<file path="src/rtl/mcpu_pkg.sv">
// Shared MCPU constants and the boot-loader state encoding.
package mcpu_pkg;

  localparam int unsigned WORD_SIZE   = 16;
  localparam int unsigned ADDR_SIZE   = 8;
  localparam int unsigned OPCODE_SIZE = 4;

  typedef enum logic [2:0] {
    S_COUNT,
    S_HI,
    S_LO,
    S_CHK,
    S_DONE,
    S_ERR
  } loader_state_t;

endpackage

</file>
<file path="src/rtl/mcpu_prog_loader.sv">
// Boot-time program loader: byte stream (COUNT, HI/LO words, XOR CHK) into MCPU RAM,
// holding the CPU in reset until a load completes with a matching checksum.
module mcpu_prog_loader #(
  parameter int unsigned WORD_SIZE = mcpu_pkg::WORD_SIZE,
  parameter int unsigned ADDR_SIZE = mcpu_pkg::ADDR_SIZE
) (
  input  logic                 clk,
  input  logic                 reset,
  input  logic                 in_valid,
  input  logic [7:0]           in_data,
  output logic                 in_ready,
  input  logic                 reload,
  output logic                 ram_we,
  output logic [ADDR_SIZE-1:0] ram_addr,
  output logic [WORD_SIZE-1:0] ram_wdata,
  output logic                 cpu_hold,
  output logic                 done,
  output logic                 err
);
  import mcpu_pkg::*;

  localparam int unsigned    CNT_W      = ADDR_SIZE + 1;
  localparam int unsigned    RAM_SIZE   = 2**ADDR_SIZE;
  localparam logic [CNT_W-1:0] FULL_COUNT = CNT_W'(RAM_SIZE);

  loader_state_t          r_state;
  loader_state_t          w_next;
  logic [CNT_W-1:0]       r_remaining;
  logic [CNT_W-1:0]       w_count;
  logic [ADDR_SIZE-1:0]   r_addr;
  logic [7:0]             r_hi;
  logic [7:0]             r_chk;
  logic                   w_accept;
  logic                   r_we;
  logic [ADDR_SIZE-1:0]   r_ram_addr;
  logic [WORD_SIZE-1:0]   r_wdata;
  logic                   r_hold;
  logic                   r_done;
  logic                   r_err;

  assign in_ready  = (r_state != S_DONE) && (r_state != S_ERR);
  assign w_accept  = in_valid && in_ready;
  assign w_count   = (in_data == 8'h00) ? FULL_COUNT : CNT_W'(in_data);

  assign ram_we    = r_we;
  assign ram_addr  = r_ram_addr;
  assign ram_wdata = r_wdata;
  assign cpu_hold  = r_hold;
  assign done      = r_done;
  assign err       = r_err;

  always_comb begin
    w_next = r_state;
    unique case (r_state)
      S_COUNT: if (w_accept) w_next = S_HI;
      S_HI:    if (w_accept) w_next = S_LO;
      S_LO:    if (w_accept) w_next = (r_remaining == CNT_W'(1)) ? S_CHK : S_HI;
      S_CHK:   if (w_accept) w_next = (in_data == r_chk) ? S_DONE : S_ERR;
      S_DONE:  if (reload)   w_next = S_COUNT;
      S_ERR:   if (reload)   w_next = S_COUNT;
      default:               w_next = S_COUNT;
    endcase
  end

  always_ff @(posedge clk or negedge reset) begin
    if (!reset) r_state <= S_COUNT;
    else        r_state <= w_next;
  end

  // Status flags are registered from the next state so they change exactly one edge
  // after the deciding byte (or reload) and never glitch.
  always_ff @(posedge clk or negedge reset) begin
    if (!reset) begin
      r_remaining <= '0;
      r_addr      <= '0;
      r_hi        <= '0;
      r_chk       <= '0;
      r_we        <= 1'b0;
      r_ram_addr  <= '0;
      r_wdata     <= '0;
      r_hold      <= 1'b1;
      r_done      <= 1'b0;
      r_err       <= 1'b0;
    end else begin
      r_we   <= 1'b0;
      r_hold <= (w_next != S_DONE);
      r_done <= (w_next == S_DONE);
      r_err  <= (w_next == S_ERR);
      if (w_accept) begin
        unique case (r_state)
          S_COUNT: begin
            r_remaining <= w_count;
            r_addr      <= '0;
            r_chk       <= '0;
          end
          S_HI: begin
            r_hi  <= in_data;
            r_chk <= r_chk ^ in_data;
          end
          S_LO: begin
            r_chk       <= r_chk ^ in_data;
            r_we        <= 1'b1;
            r_ram_addr  <= r_addr;
            r_wdata     <= {r_hi, in_data};
            r_remaining <= r_remaining - CNT_W'(1);
            // Saturate so a full-RAM load leaves the pointer at the top address.
            r_addr      <= (r_addr == '1) ? r_addr : r_addr + ADDR_SIZE'(1);
          end
          default: ;
        endcase
      end
    end
  end

endmodule

</file>
<file path="config.mk">
export PLATFORM = ihp-sg13g2
export DESIGN_NAME = mcpu_prog_loader
export DESIGN_NICKNAME = d
export VERILOG_FILES = /design/src/rtl/mcpu_pkg.sv /design/src/rtl/mcpu_prog_loader.sv
export SDC_FILE = /design/constraint.sdc
export NUM_CORES = 1
export LEC_CHECK = 0
export BUFFER_PORTS_ARGS = -buffer_cell sg13g2_buf_2
export CORE_MARGIN = 24
export CORE_UTILIZATION = 60
export DETAILED_ROUTE_END_ITERATION = 10
export GPL_TIMING_DRIVEN = 0
export PLACE_DENSITY = 0.88
export SLEW_MARGIN = 0
export SYNTH_ARGS = -nofsm -noshare
export SYNTH_HDL_FRONTEND = slang
export SYNTH_SLANG_ARGS = --single-unit
</file>
<file path="constraint.sdc">
create_clock -name clk -period 2.98 [get_ports clk]
set_clock_uncertainty 0.1 [all_clocks]
set_input_delay 0 -clock clk [delete_from_list [all_inputs] [get_ports clk]]
set_output_delay 0 -clock clk [all_outputs]
set_load 0.1 [all_outputs]
</file>
* After elaboration in Yosys (flattened, before gate mapping)
Index checks and enable logic that the tools add are counted.
Widths: inputs -> output; s select.
** Cells by class
- Add/sub/neg operators :: 2
- Equality and inequality tests :: 14
- Multiplexer cells :: 15
- Bitwise logic cells :: 1
- Reduce and logical (&&, ||, !) cells :: 13
** Operators with widths (number)
- $pmux 8 s2 :: 2
- $pmux 9 s2 :: 1
- $mux 3 :: 5
- $pmux 3 s5 :: 1
- $eq 3x3->1 const B :: 4
- $eq 9x1->1 const B :: 1
- $mux 9 :: 1
- $ne 3x3->1 const B :: 3
- $sub 9x1->9 const B :: 1
- $add 8x1->8 const B :: 1
- $eq 8x8->1 :: 1
- $eq 8x8->1 const B :: 1
- $logic_not 8->1 :: 1
- $mux 8 :: 1
- $reduce_and 2->1 :: 4
- $xor 8x8->8 :: 1
- $eq 3x2->1 const B :: 2
- $reduce_bool 2->1 :: 2
- $reduce_or 2->1 :: 2
- $eq 3x1->1 const B :: 1
- $logic_not 3->1 :: 1
- $mux 1 :: 3
- $reduce_and 3->1 :: 1
- $logic_and 1x1->1 :: 2
- other kinds (2) :: 2
** Word-level totals
- Register bits after elaboration :: 64
- Input port bits :: 12
- Output and inout bits :: 29
- Logic and storage cells :: 56

* Logic depth before layout (Yosys ltp)
Gate-level depths: netlist (run 1).
- Depth after elaboration :: 6
- Mapped depth :: 9
- Gate-level depth less buffers :: 5

* Least setup slack after synthesis (run 1)
OpenSTA, ideal clock, no wires.
- Path type :: register -> register
- Start :: register r_state[1]
- End :: register r_state[0]
- Library setup time :: 0.128 ns
- Arrival :: 1.188 ns
- Setup slack :: 1.565 ns
- Cell stages (with the launch flop) :: 6
- Period minus slack after synthesis :: 1.415 ns
- Cell sequence :: dfrbpq_1 -> buf_4 -> nand2b_1 -> nor2_1 -> a221oi_1 -> o21ai_1
** Between the ends
- Cells in the longest elaborated chain, start to end :: 5
- Elaborated cells on any way between the ends :: 16
- Those cells by class :: 7 x eq/ne; 5 x mux; 4 x reduce/logical
** RTL lines
- from (decl) :: line mcpu_prog_loader.sv:26 : loader_state_t r_state;
- from (signal assigned) :: line mcpu_prog_loader.sv:67 : else r_state <= w_next;
- $ne 3x3->1 :: line mcpu_prog_loader.sv:41 : assign in_ready = (r_state != S_DONE) && (r_state != S_ERR);
- $logic_and 1x1->1 (*) :: line mcpu_prog_loader.sv:41
- via in_ready :: line mcpu_prog_loader.sv:11 : output logic in_ready,
- $logic_and 1x1->1 (*) :: line mcpu_prog_loader.sv:42 : assign w_accept = in_valid && in_ready;
- $mux 3 (on tied branches)
- $pmux 3 s5 (*) :: line mcpu_prog_loader.sv:54 : unique case (r_state)
- via w_next[0] :: line mcpu_prog_loader.sv:27 : loader_state_t w_next;
The timed path passes the listed nets; every way through them passes the cells marked *.
A chain may end at the register's enable or synchronous reset.

* Worst setup path after layout (run 1)
- Start :: register r_state[1]
- End :: register r_chk[4]
** Between the ends
- Cells in the longest elaborated chain, start to end :: 4
- Elaborated cells on any way between the ends :: 11
- Those cells by class :: 4 x eq/ne; 1 x mux; 6 x reduce/logical
** RTL lines
- $eq 3x2->1 (tied with other cells) :: line mcpu_prog_loader.sv:90 : unique case (r_state)
- $reduce_or 2->1 (no source line) or $logic_and 1x1->1 (tied branches)
- $reduce_bool 2->1 (no source line) or $logic_and 1x1->1 (tied branches)
- $reduce_and 2->1 (no source line)
- to (signal assigned) :: line mcpu_prog_loader.sv:98 : r_chk <= r_chk ^ in_data;
- to (signal assigned) :: line mcpu_prog_loader.sv:101 : r_chk <= r_chk ^ in_data;
- to (decl) :: line mcpu_prog_loader.sv:32 : logic [7:0] r_chk;
Parallel ways exist; a longest one is shown, timed or not.

==> metrics.txt, run 1 <==
Synth Area per Inst just under 20 µm²; DR iter-0 viols approximately 170; CP most frequent cell buf_1; critical path type register to register; vias per cell between 6 and 7; unrepaired setup endpoints after global routing no; endpoints failing hold 0; highest-delay cell along the critical path dlygate4sd3_1; Compound-Gate Fraction of Synth Area between 10% and 20%; critical path fanouts, max 8; VDD IR max slightly below 0.007 V; syn nets about 300; clock latency on the worst-skew pair about 0.33 ns; share of cells above drive strength 1 20.00%; Peak Freq a little over 600 MHz; die area 0.02110 mm²; area taken by multi-input logic gates roughly 0.0023 mm²; Max transition margin just under 90%; Final Setup Violations 0; Pleak approximately 210 nW; arrival time worst endpoint between 1.5 and 2 ns; Startpoint Class register; pre-CTS WS ~1.4 ns; final WL ~11,000 µm; initial core utilization around three fifths; XOR/XNOR Fraction of Synth Area under 10%; Die Ht between 100 and 150 µm; TritonCTS clock tree built; largest family of logic cells by synthesized area compound AO/OA/AOI/OAI gates; post-synthesis cell count between 200 and 300; hold_ws around 0.11 ns; first-pass GRT wire length around 18,000 µm; CTS Buf Count 17; fillcell total 342; Clock Tree Buf Depth 2; Post-CTS Setup Bufs 0; Syn-to-layout area delta 19.98%; post-DP HPWL approximately 8400 µm; status finished, violations left; total iterations of the first detailed-routing run 4; Hold Path Class input pin to async pin; vias in the first global route between 2,000 and 3,000; Rows 25; Resize count post-CTS 0; area leader, netlist dfrbpq_1; clk slew on worst S/H paths around 0.030 ns; clock sinks 64; # H-tree levels 4; register area share after synthesis around 55%; ANT nets after route 0; multiplexer share of the synthesized area approximately a tenth; post-synth top area share 55.24%; min Tclk post-route ~1.7 ns; max-cap violation count 0; # DRC 0; GRT overflow 0; chip width between 100 and 150 µm; Synth Cell Area 0.005675 mm²; Core ar. 0.009163 mm²; max-fanout violation count 1; Pwr Total between 0.003 and 0.004 W; largest cells by area after synthesis dfrbpq_1 55%, mux2_1 9.6%, o21ai_1 5.1%, a21oi_1 4.5%, a21o_1 3.6%; TNS Setup 0 ns; Synth cell types 34; nature of the critical path endpoint register; max-slew violation count 0; failing checks fanout limit; CTS root buf buf_4; Tot GR Track Use about 7.6%; initial antenna violation count 0; Critical Path Max Stage Delay ~0.38 ns; simple logic cell fraction of the synthesized area between 10% and 20%; min setup slack post-route about 1.3 ns; post-synthesis sequential element count between 60 and 70; RD Place Congestion between 0.5 and 0.6; # Taps 0; Least-Margin Pin Slew 0.2981 ns; Syn. warnings 1; DR WL/cell approximately 29 µm; I/O Pins just over 40; Data required, critical path just over 3 ns; largest net degree at the start of global routing 17; count of buffers from port buffering 40; register area ~0.0031 mm²; final period utilization 55.44%; Antenna diodes 0; nets ~400; CP Cell Sequence buf_4 -> buf_1 -> buf_1 -> buf_1 -> a21o_1 -> o21ai_1 -> a21oi_1 -> dlygate4sd3_1; PwrDens between 500 and 600 mW/mm²; routed vias around 2,600
[registers in the layout, summed over array words and instances, names as in the netlist, 3 cells and up]
signal and cells:
r_chk 8, r_remaining 9, r_hi 8, ram_addr 8, r_addr 8, r_state 3
ram_wdata 16
[what timing repair did]
| action | CTS | global route |
|---|---|---|
| hold endpoints to repair | 42 | 0 |
| endpoints found under the setup margin | 0 | 0 |
| hold buffers | 13 | 0 |
[area by class of cell]
class	count	share of cell area [%]
flip-flops and latches	64	46.04
inverters	11	0.9059
clock buffers	17	5.755
plain buffers	13	2.691
repair buffers	76	10.90
multi-input cells	204	33.71
[worst max-delay path, delay by kind of cell (launching register included)]
family / cells / cell delay, ns
AOI/OAI and AO/OA: 3 / 0.28
buffers and inverters: 5 / 0.96
DFF: 1 / 0.20
[path summary, 6_finish.rpt]
| kind | from | endpoint | slack [ns] | cells after the start |
|---|---|---|---|---|
| setup reg to reg | r_state[1] | r_chk[4] | 1.33 | 8 |
| min in group clk | ram_addr[2] | ram_addr[2] | 0.18 | 2 |
| hold / removal | reset | ram_wdata[7] | 0.11 | 3 |
| hold reg to reg | ram_addr[2] | ram_addr[2] | 0.18 | 2 |
| setup / recovery | r_state[1] | r_chk[4] | 1.33 | 8 |
| max in group asynchronous | reset | r_chk[6] | 2.37 | 4 |
[cell usage after synthesis]
library cell and count:
nor2b_2 2, mux2_2 1, inv_2 1, buf_1 3, a221oi_1 1, and3_1 1, a22oi_1 5, nor3_1 6
nand4_1 9, a21oi_1 28, buf_8 3, nor2b_1 3, and2_1 4, nor2_2 2, nor4_1 6, nand3b_1 2
mux2_1 30, xnor2_1 8, nand2_2 1, nand2_1 17, or4_1 3, buf_2 2, o21ai_1 32, a21oi_2 1
nor3_2 1, nor4_2 1, nand2b_1 4, a21o_1 16, or2_1 1, inv_1 10, nand3_1 10, buf_4 5
nor2_1 9, dfrbpq_1 64
[per-layer routing]
| layer | global-route usage (%) | vias to the layer above | routed length (µm) |
|---|---|---|---|
| Metal5 | 0 | - | 39 |
| Metal4 | 0.3651 | 5 | 667 |
| Metal3 | 11.37 | 110 | 4840 |
| Metal2 | 19.46 | 1216 | 5764 |
| Metal1 | - | 1295 | - |
[power by group]
part           internal [W]  switching (W)
Combinational      0.000440       0.000904
Clock              0.000404       0.000228
Sequential          0.00161       0.000148
[placed cells by master (no fill, tap or decap), drive strengths merged, types with 5 or more instances in the layout]
cell type	netlist	routed
nor2	11	11
inv	11	11
dlygate4sd3	0	13
nor2b	5	5
a22oi	5	5
nand2	18	18
a21oi	29	29
buf	13	93
nand4	9	9
mux2	31	31
a21o	16	16
xnor2	8	8
o21ai	32	32
nor4	7	7
nand3	10	10
nor3	7	7
dfrbpq	64	64
[metrics by stage]
stage | util [%] | std cells | instance area [µm²]
4_1_cts | 74.32 | 385 | 6809
5_1_grt | 74.32 | 385 | 6809
3_3_place_gp | 65.90 | 332 | 6038
3_5_place_dp | 67.72 | 355 | 6205
6_report | 74.32 | 385 | 6809
2_1_floorplan | - | 292 | 5675
[cells by family after synthesis]
group | after synthesis
flip-flops | 64
buffers and inverters | 24
AO/OA/AOI/OAI | 83
multiplexers | 31
XOR/XNOR | 8
AND/OR/NAND/NOR | 82
Note: power is estimated with default switching activity, not from simulation.
==> inputs of run 2 (changes only) <==
--- a/config.mk
+++ b/config.mk
@@ -7,10 +7,10 @@
 export LEC_CHECK = 0
 export BUFFER_PORTS_ARGS = -buffer_cell sg13g2_buf_2
 export CORE_MARGIN = 24
-export CORE_UTILIZATION = 60
+export CORE_UTILIZATION = 52
 export DETAILED_ROUTE_END_ITERATION = 10
 export GPL_TIMING_DRIVEN = 0
-export PLACE_DENSITY = 0.88
+export PLACE_DENSITY = 0.81
 export SLEW_MARGIN = 0
 export SYNTH_ARGS = -nofsm -noshare
 export SYNTH_HDL_FRONTEND = slang
==> constraint.sdc (replaced) <==
create_clock -name clk -period 1.52 [get_ports clk]
set_clock_uncertainty 0.1 [all_clocks]
set_input_delay 0 -clock clk [delete_from_list [all_inputs] [get_ports clk]]
set_output_delay 0 -clock clk [all_outputs]
set_load 0.1 [all_outputs]
==> run 2 against run 1 <==
Against the previous run:
- fmax grew 17%
- first-iteration DRC count grew 5.7%
- sequential power grew 96%
- combinational power grew 97%
- sequential cell count is the same
- hold slack gained 0.069 ns
- the flow still finishes with violations (fanout limit)
- critical path type unchanged
- register-to-register slack lost 1.2 ns
==> metrics.txt, run 2 (synthesis gave the netlist of run 1 again) <==
status finished, violations left (unchanged); failing checks fanout limit (unchanged); initial core utilization 55.44% (was 61.94%); largest net degree at the start of global routing 17 (unchanged); DR iter-0 viols 184 (was 174); PwrDens 1076 mW/mm² (was 548.3 mW/mm²); Hold Path Class register to register (was input pin to async pin); final period utilization 93.15% (was 55.44%); Peak Freq 706.3 MHz (was 605.2 MHz); routed vias 2,658 (was 2,626); Die Ht 152.5 µm (was 145.3 µm); chip width 152.5 µm (was 145.3 µm); nets 399 (unchanged); Least-Margin Pin Slew 0.3438 ns (was 0.2981 ns); vias in the first global route 2,661 (was 2,672); vias per cell 6.904 (was 6.821); max-slew violation count 0 (unchanged); placed cells 355 (unchanged); endpoints failing hold 0 (unchanged); clock sinks 64 (unchanged); DR WL/cell 30.28 µm (was 29.38 µm); I/O Pins 41 (unchanged); share of cells above drive strength 1 21.04% (was 20.00%); unrepaired setup endpoints after global routing no (unchanged); Critical Path Max Stage Delay 0.38 ns (about the same); # H-tree levels 4 (unchanged); commonest non-fill, non-tap cell in the layout dfrbpq_1 (unchanged); first-pass GRT wire length 18,300 µm (was 18,030 µm); Final Setup Violations 0 (unchanged); Tot GR Track Use 7.084% (was 7.552%); Clock Tree Buf Depth 2 (unchanged); Pleak 267.4 nW (was 207.3 nW); clk slew on worst S/H paths 0.03 ns (about the same); max FFs per register 16 (unchanged); Max transition margin 86.29% (was 88.11%); Data required, critical path 1.63 ns (was 3.09 ns); VDD IR max 0.01328 V (was 0.006787 V); count of buffers from port buffering 40 (unchanged); ANT nets after route 0 (unchanged); TritonCTS clock tree built (unchanged); commonest cells after routing, fill and taps aside 64 x dfrbpq_1, 45 x buf_2, 32 x o21ai_1 (was 64 x dfrbpq_1, 42 x buf_2, 32 x o21ai_1); CP Cell Sequence buf_8 -> nand2b_1 -> a21oi_2 -> a21oi_1 -> a21oi_1 -> dlygate4sd3_1 (was buf_4 -> buf_1 -> buf_1 -> buf_1 -> a21o_1 -> o21ai_1 -> a21oi_1 -> dlygate4sd3_1); Routed Metal4 length 648 µm (was 667 µm); GRT overflow 0 (unchanged); max-cap violation count 0 (unchanged); clock latency on the worst-skew pair 0.33 ns (about the same); Startpoint Class register (unchanged); critical path type register to register (unchanged); Syn-to-layout area delta 20.20% (was 19.98%); # DRC 0 (unchanged); CTS Buf Count 17 (unchanged); total iterations of the first detailed-routing run 4 (unchanged); die area 0.02325 mm² (was 0.02110 mm²); RD Place Congestion 0.5133 (was 0.5153); CP most frequent cell a21oi_1 (was buf_1); final WL 11,660 µm (was 11,310 µm); min Tclk post-route 1.416 ns (was 1.652 ns); Post-CTS Setup Bufs 0 (unchanged); Metal3 wire len 4941 µm (was 4840 µm); post-DP HPWL 8509 µm (was 8411 µm); max-fanout violation count 1 (unchanged); critical path fanouts, max 8 (unchanged); # Taps 0 (unchanged); Antenna diodes 0 (unchanged); wire length on Metal2 6069 µm (was 5764 µm); pre-CTS WS -0.06006 ns (was 1.352 ns); Core ar. 0.01024 mm² (was 0.009163 mm²); initial antenna violation count 0 (unchanged); CTS root buf buf_4 (unchanged); highest-delay cell along the critical path dlygate4sd3_1 (unchanged); min setup slack post-route 0.1041 ns (was 1.328 ns); Rows 26 (was 25); arrival time worst endpoint 1.53 ns (was 1.76 ns); cell family with most CP delay buffers and inverters (unchanged); CP Buf/Inv Count 2 (was 5); fin cells 385 (unchanged); nature of the critical path endpoint register (unchanged)
## run 2: cell count changes in the layout (fill, tap and decap cells not counted)
cell,change
buf_2,+3
buf_1,-4
buf_4,+1
## run 2: tightest hold or removal path, delay by kind of cell, from the launching register on
family | cells | cell delay (ns)
AOI/OAI and AO/OA | 1 | 0.04
and+or+nand+nor | 1 | 0.03
DFF | 1 | 0.18
## run 2: layout make-up
class / count / area, µm²
inverters: 11 / 61.69
clock buffers: 17 / 391.9
plain buffers: 13 / 183.3
fillers: 461 / 3415
repair buffers: 76 / 754.8
multi-input cells: 204 / 2295
flip-flops and latches: 64 / 3135
## run 2: path summary, 6_finish.rpt
kind	from	endpoint	slack [ns]	cells past startpoint
max	r_state[2]	r_chk[1]	0.10	6
min	ram_addr[7]	ram_addr[7]	0.18	2
max reg2reg	r_state[2]	r_chk[1]	0.10	6
min reg2reg	ram_addr[7]	ram_addr[7]	0.18	2
max in group asynchronous	reset	r_chk[4]	0.64	4
min in group asynchronous	reset	ram_wdata[8]	0.26	3
## run 2: timing repair
action / 4_1_cts / 5_1_grt
setup endpoints to repair: 5 / 9
hold buffers: 13 / 0
endpoints found under the hold margin: 44 / 0
resized for setup: 2 / 3
## run 2: metrics by stage
stage          power [W]  hold slack (ns)  TNS (ns)  instance area [µm²]  util [%]
2_1_floorplan   0.005370         -0.01739         0                 5675         -
3_3_place_gp    0.005868          0.05382         0                 6038     58.99
3_5_place_dp    0.006027          0.07209   -0.1039                 6205     60.62
4_1_cts         0.007342           0.1837         0                 6813     66.55
5_1_grt         0.007662           0.1810         0                 6822     66.64
6_report        0.007340           0.1823         0                 6822     66.64
## run 2: report_power, final
part / internal [W] / switching (W)
logic: 0.000856 / 0.00178
registers: 0.00316 / 0.000295
clock network: 0.000791 / 0.000456
total: 0.00480 / 0.00254
## run 2: layer usage
metal / global-route usage, % / share of wire (%) / up-vias
Metal4: 0.07709 / 5.6 / 0
Metal1: - / - / 1293
Metal3: 10.04 / 42 / 130
Metal5: 0 / 0 / -
Metal2: 19.31 / 52 / 1235
==> inputs of run 3 (changes only) <==
--- a/config.mk
+++ b/config.mk
@@ -10,7 +10,8 @@
 export CORE_UTILIZATION = 52
 export DETAILED_ROUTE_END_ITERATION = 10
 export GPL_TIMING_DRIVEN = 0
-export PLACE_DENSITY = 0.81
+export PLACE_DENSITY = 0.84
+export RECOVER_POWER = 100
 export SLEW_MARGIN = 0
 export SYNTH_ARGS = -nofsm -noshare
 export SYNTH_HDL_FRONTEND = slang
==> run 3 against run 2 <==
Against the previous run:
- the run still ends with fanout limit unresolved
- routed wire length fell by 4.6%
- non-clock buffer count is 1 lower
- critical path depth increased by 4
- worst setup slack improved by 0.012 ns
- total power fell by 2.5%
- sequential cell count stayed put
- first-iteration DRC count shrank 12%
- cell area decreased by 2.2%
- combinational power down 6%
- die area unchanged
- largest cell class unchanged
==> metrics.txt, run 3 (synthesis gave the netlist of run 1 again) <==
Core ar. 0.01024 mm² (unchanged); # DRC 0 (unchanged); Max transition margin 82.55% (was 86.29%); first-pass GRT wire length 17,320 µm (was 18,300 µm); Pleak 273.1 nW (was 267.4 nW); DR WL/cell 28.97 µm (was 30.28 µm); unrepaired setup endpoints after global routing no (unchanged); final period utilization 92.36% (was 93.15%); post-DP HPWL 8292 µm (was 8509 µm); Clock Tree Buf Depth 2 (unchanged); Die Ht 152.5 µm (unchanged); clk slew on worst S/H paths 0.03 ns (about the same); TritonCTS clock tree built (unchanged); arrival time worst endpoint 1.51 ns (was 1.53 ns); # H-tree levels 4 (unchanged); Startpoint Class register (unchanged); share of cells above drive strength 1 10.16% (was 21.04%); placed cells 355 (unchanged); critical path fanouts, max 8 (unchanged); CTS Buf Count 17 (unchanged); initial core utilization 55.44% (unchanged); GRT Max-Usage Layer Metal2 (unchanged); Resize count post-CTS 0 (was 2); largest net degree at the start of global routing 17 (unchanged); Final Setup Violations 0 (unchanged); clock sinks 64 (unchanged); CTS Hold Bufs 12 (was 13); die area 0.02325 mm² (unchanged); nature of the critical path endpoint register (unchanged); final core utilization 65.21% (was 66.64%); routed vias 2,612 (was 2,658); VDD IR max 0.008580 V (was 0.01328 V); total iterations of the first detailed-routing run 4 (unchanged); Rows 26 (unchanged); critical path type register to register (unchanged); initial antenna violation count 0 (unchanged); vias per cell 6.802 (was 6.904); count of buffers from port buffering 40 (unchanged); GRT overflow 0 (unchanged); status finished, violations left (unchanged); max-slew violation count 0 (unchanged); max-cap violation count 0 (unchanged); min Tclk post-route 1.404 ns (was 1.416 ns); GR Util Metal2 17.02% (was 19.31%); clock latency on the worst-skew pair 0.33 ns (about the same); DR iter-0 viols 162 (was 184); Peak Freq 712.3 MHz (was 706.3 MHz); TNS Setup 0 ns (unchanged); fin cells 384 (was 385); I/O Pins 41 (unchanged); commonest cells after routing, fill and taps aside 64 x dfrbpq_1, 60 x buf_1, 32 x o21ai_1 (was 64 x dfrbpq_1, 45 x buf_2, 32 x o21ai_1); Data required, critical path 1.62 ns (was 1.63 ns); failing checks fanout limit (unchanged); vias in the first global route 2,607 (was 2,661); # Taps 0 (unchanged); max FFs per register 16 (unchanged); Least-Margin Pin Slew 0.4375 ns (was 0.3438 ns); CTS root buf buf_4 (unchanged); Syn-to-layout area delta 17.62% (was 20.20%); Antenna diodes 0 (unchanged); Metal3 Track Usage GR 9.918% (was 10.04%); final WL 11,130 µm (was 11,660 µm); Post-CTS Setup Bufs 0 (unchanged); commonest non-fill, non-tap cell in the layout dfrbpq_1 (unchanged); Tot GR Track Use 6.604% (was 7.084%); fillcell total 474 (was 461); nets 398 (was 399); Hold Path Class register to register (unchanged); RD Place Congestion 0.4994 (was 0.5133); chip width 152.5 µm (unchanged); endpoints failing hold 0 (unchanged); Metal4 usage 0.3276% (was 0.07709%); max-fanout violation count 1 (unchanged); PwrDens 1072 mW/mm² (was 1076 mW/mm²); ANT nets after route 0 (unchanged)
-- run 3: layout make-up --
cell class / instances / area (µm²) / share of cell area (%)
sequential: 64 / 3135 / 46.97
multi-input combinational: 204 / 2279 / 34.14
timing repair buffer: 75 / 673.1 / 10.08
clock buffer: 17 / 391.9 / 5.871
buffer: 13 / 134.3 / 2.011
inverter: 11 / 61.69 / 0.9242
-- run 3: where the power goes --
group | switching, W | internal [W]
combinational | 0.00174 | 0.000741
clock | 0.000442 | 0.000791
sequential | 0.000289 | 0.00316
total | 0.00247 | 0.00469
-- run 3: path summary, 6_finish.rpt --
kind | to | cells past startpoint | slack, ns | from
min in group asynchronous | ram_we | 3 | 0.29 | reset
max in group asynchronous | ram_wdata[10] | 5 | 0.44 | reset
setup reg to reg | r_addr[1] | 10 | 0.12 | r_state[2]
hold / removal | ram_addr[7] | 2 | 0.18 | ram_addr[7]
setup / recovery | r_addr[1] | 10 | 0.12 | r_state[2]
hold reg to reg | ram_addr[7] | 2 | 0.18 | ram_addr[7]
-- run 3: layer usage --
metal | up-vias | routed length, µm
Metal5 | - | 2
Metal4 | 2 | 889
Metal3 | 132 | 4780
Metal2 | 1186 | 5454
Metal1 | 1292 | -
-- run 3: critical path, stage by stage (launching register included) --
cell,delay [ns]
dfrbpq_1,0.18
buf_8,0.09
nor2b_2,0.04
buf_1,0.10
nand3_1,0.09
buf_1,0.09
buf_1,0.11
buf_1,0.23
inv_1,0.10
nand3b_1,0.10
o21ai_1,0.04
-- run 3: through the flow --
stage                     setup WS, ns  power (W)  hold slack [ns]  cell area (µm²)
after floorplan                 0.1049   0.005370         -0.01739             5675
after global placement          0.2805   0.005862          0.05488             6038
after detailed placement        0.1762   0.006006          0.06087             6205
after CTS                       0.1689   0.007280           0.1843             6793
after global routing           0.03580   0.007465           0.1884             6675
final                           0.1161   0.007157           0.1849             6675
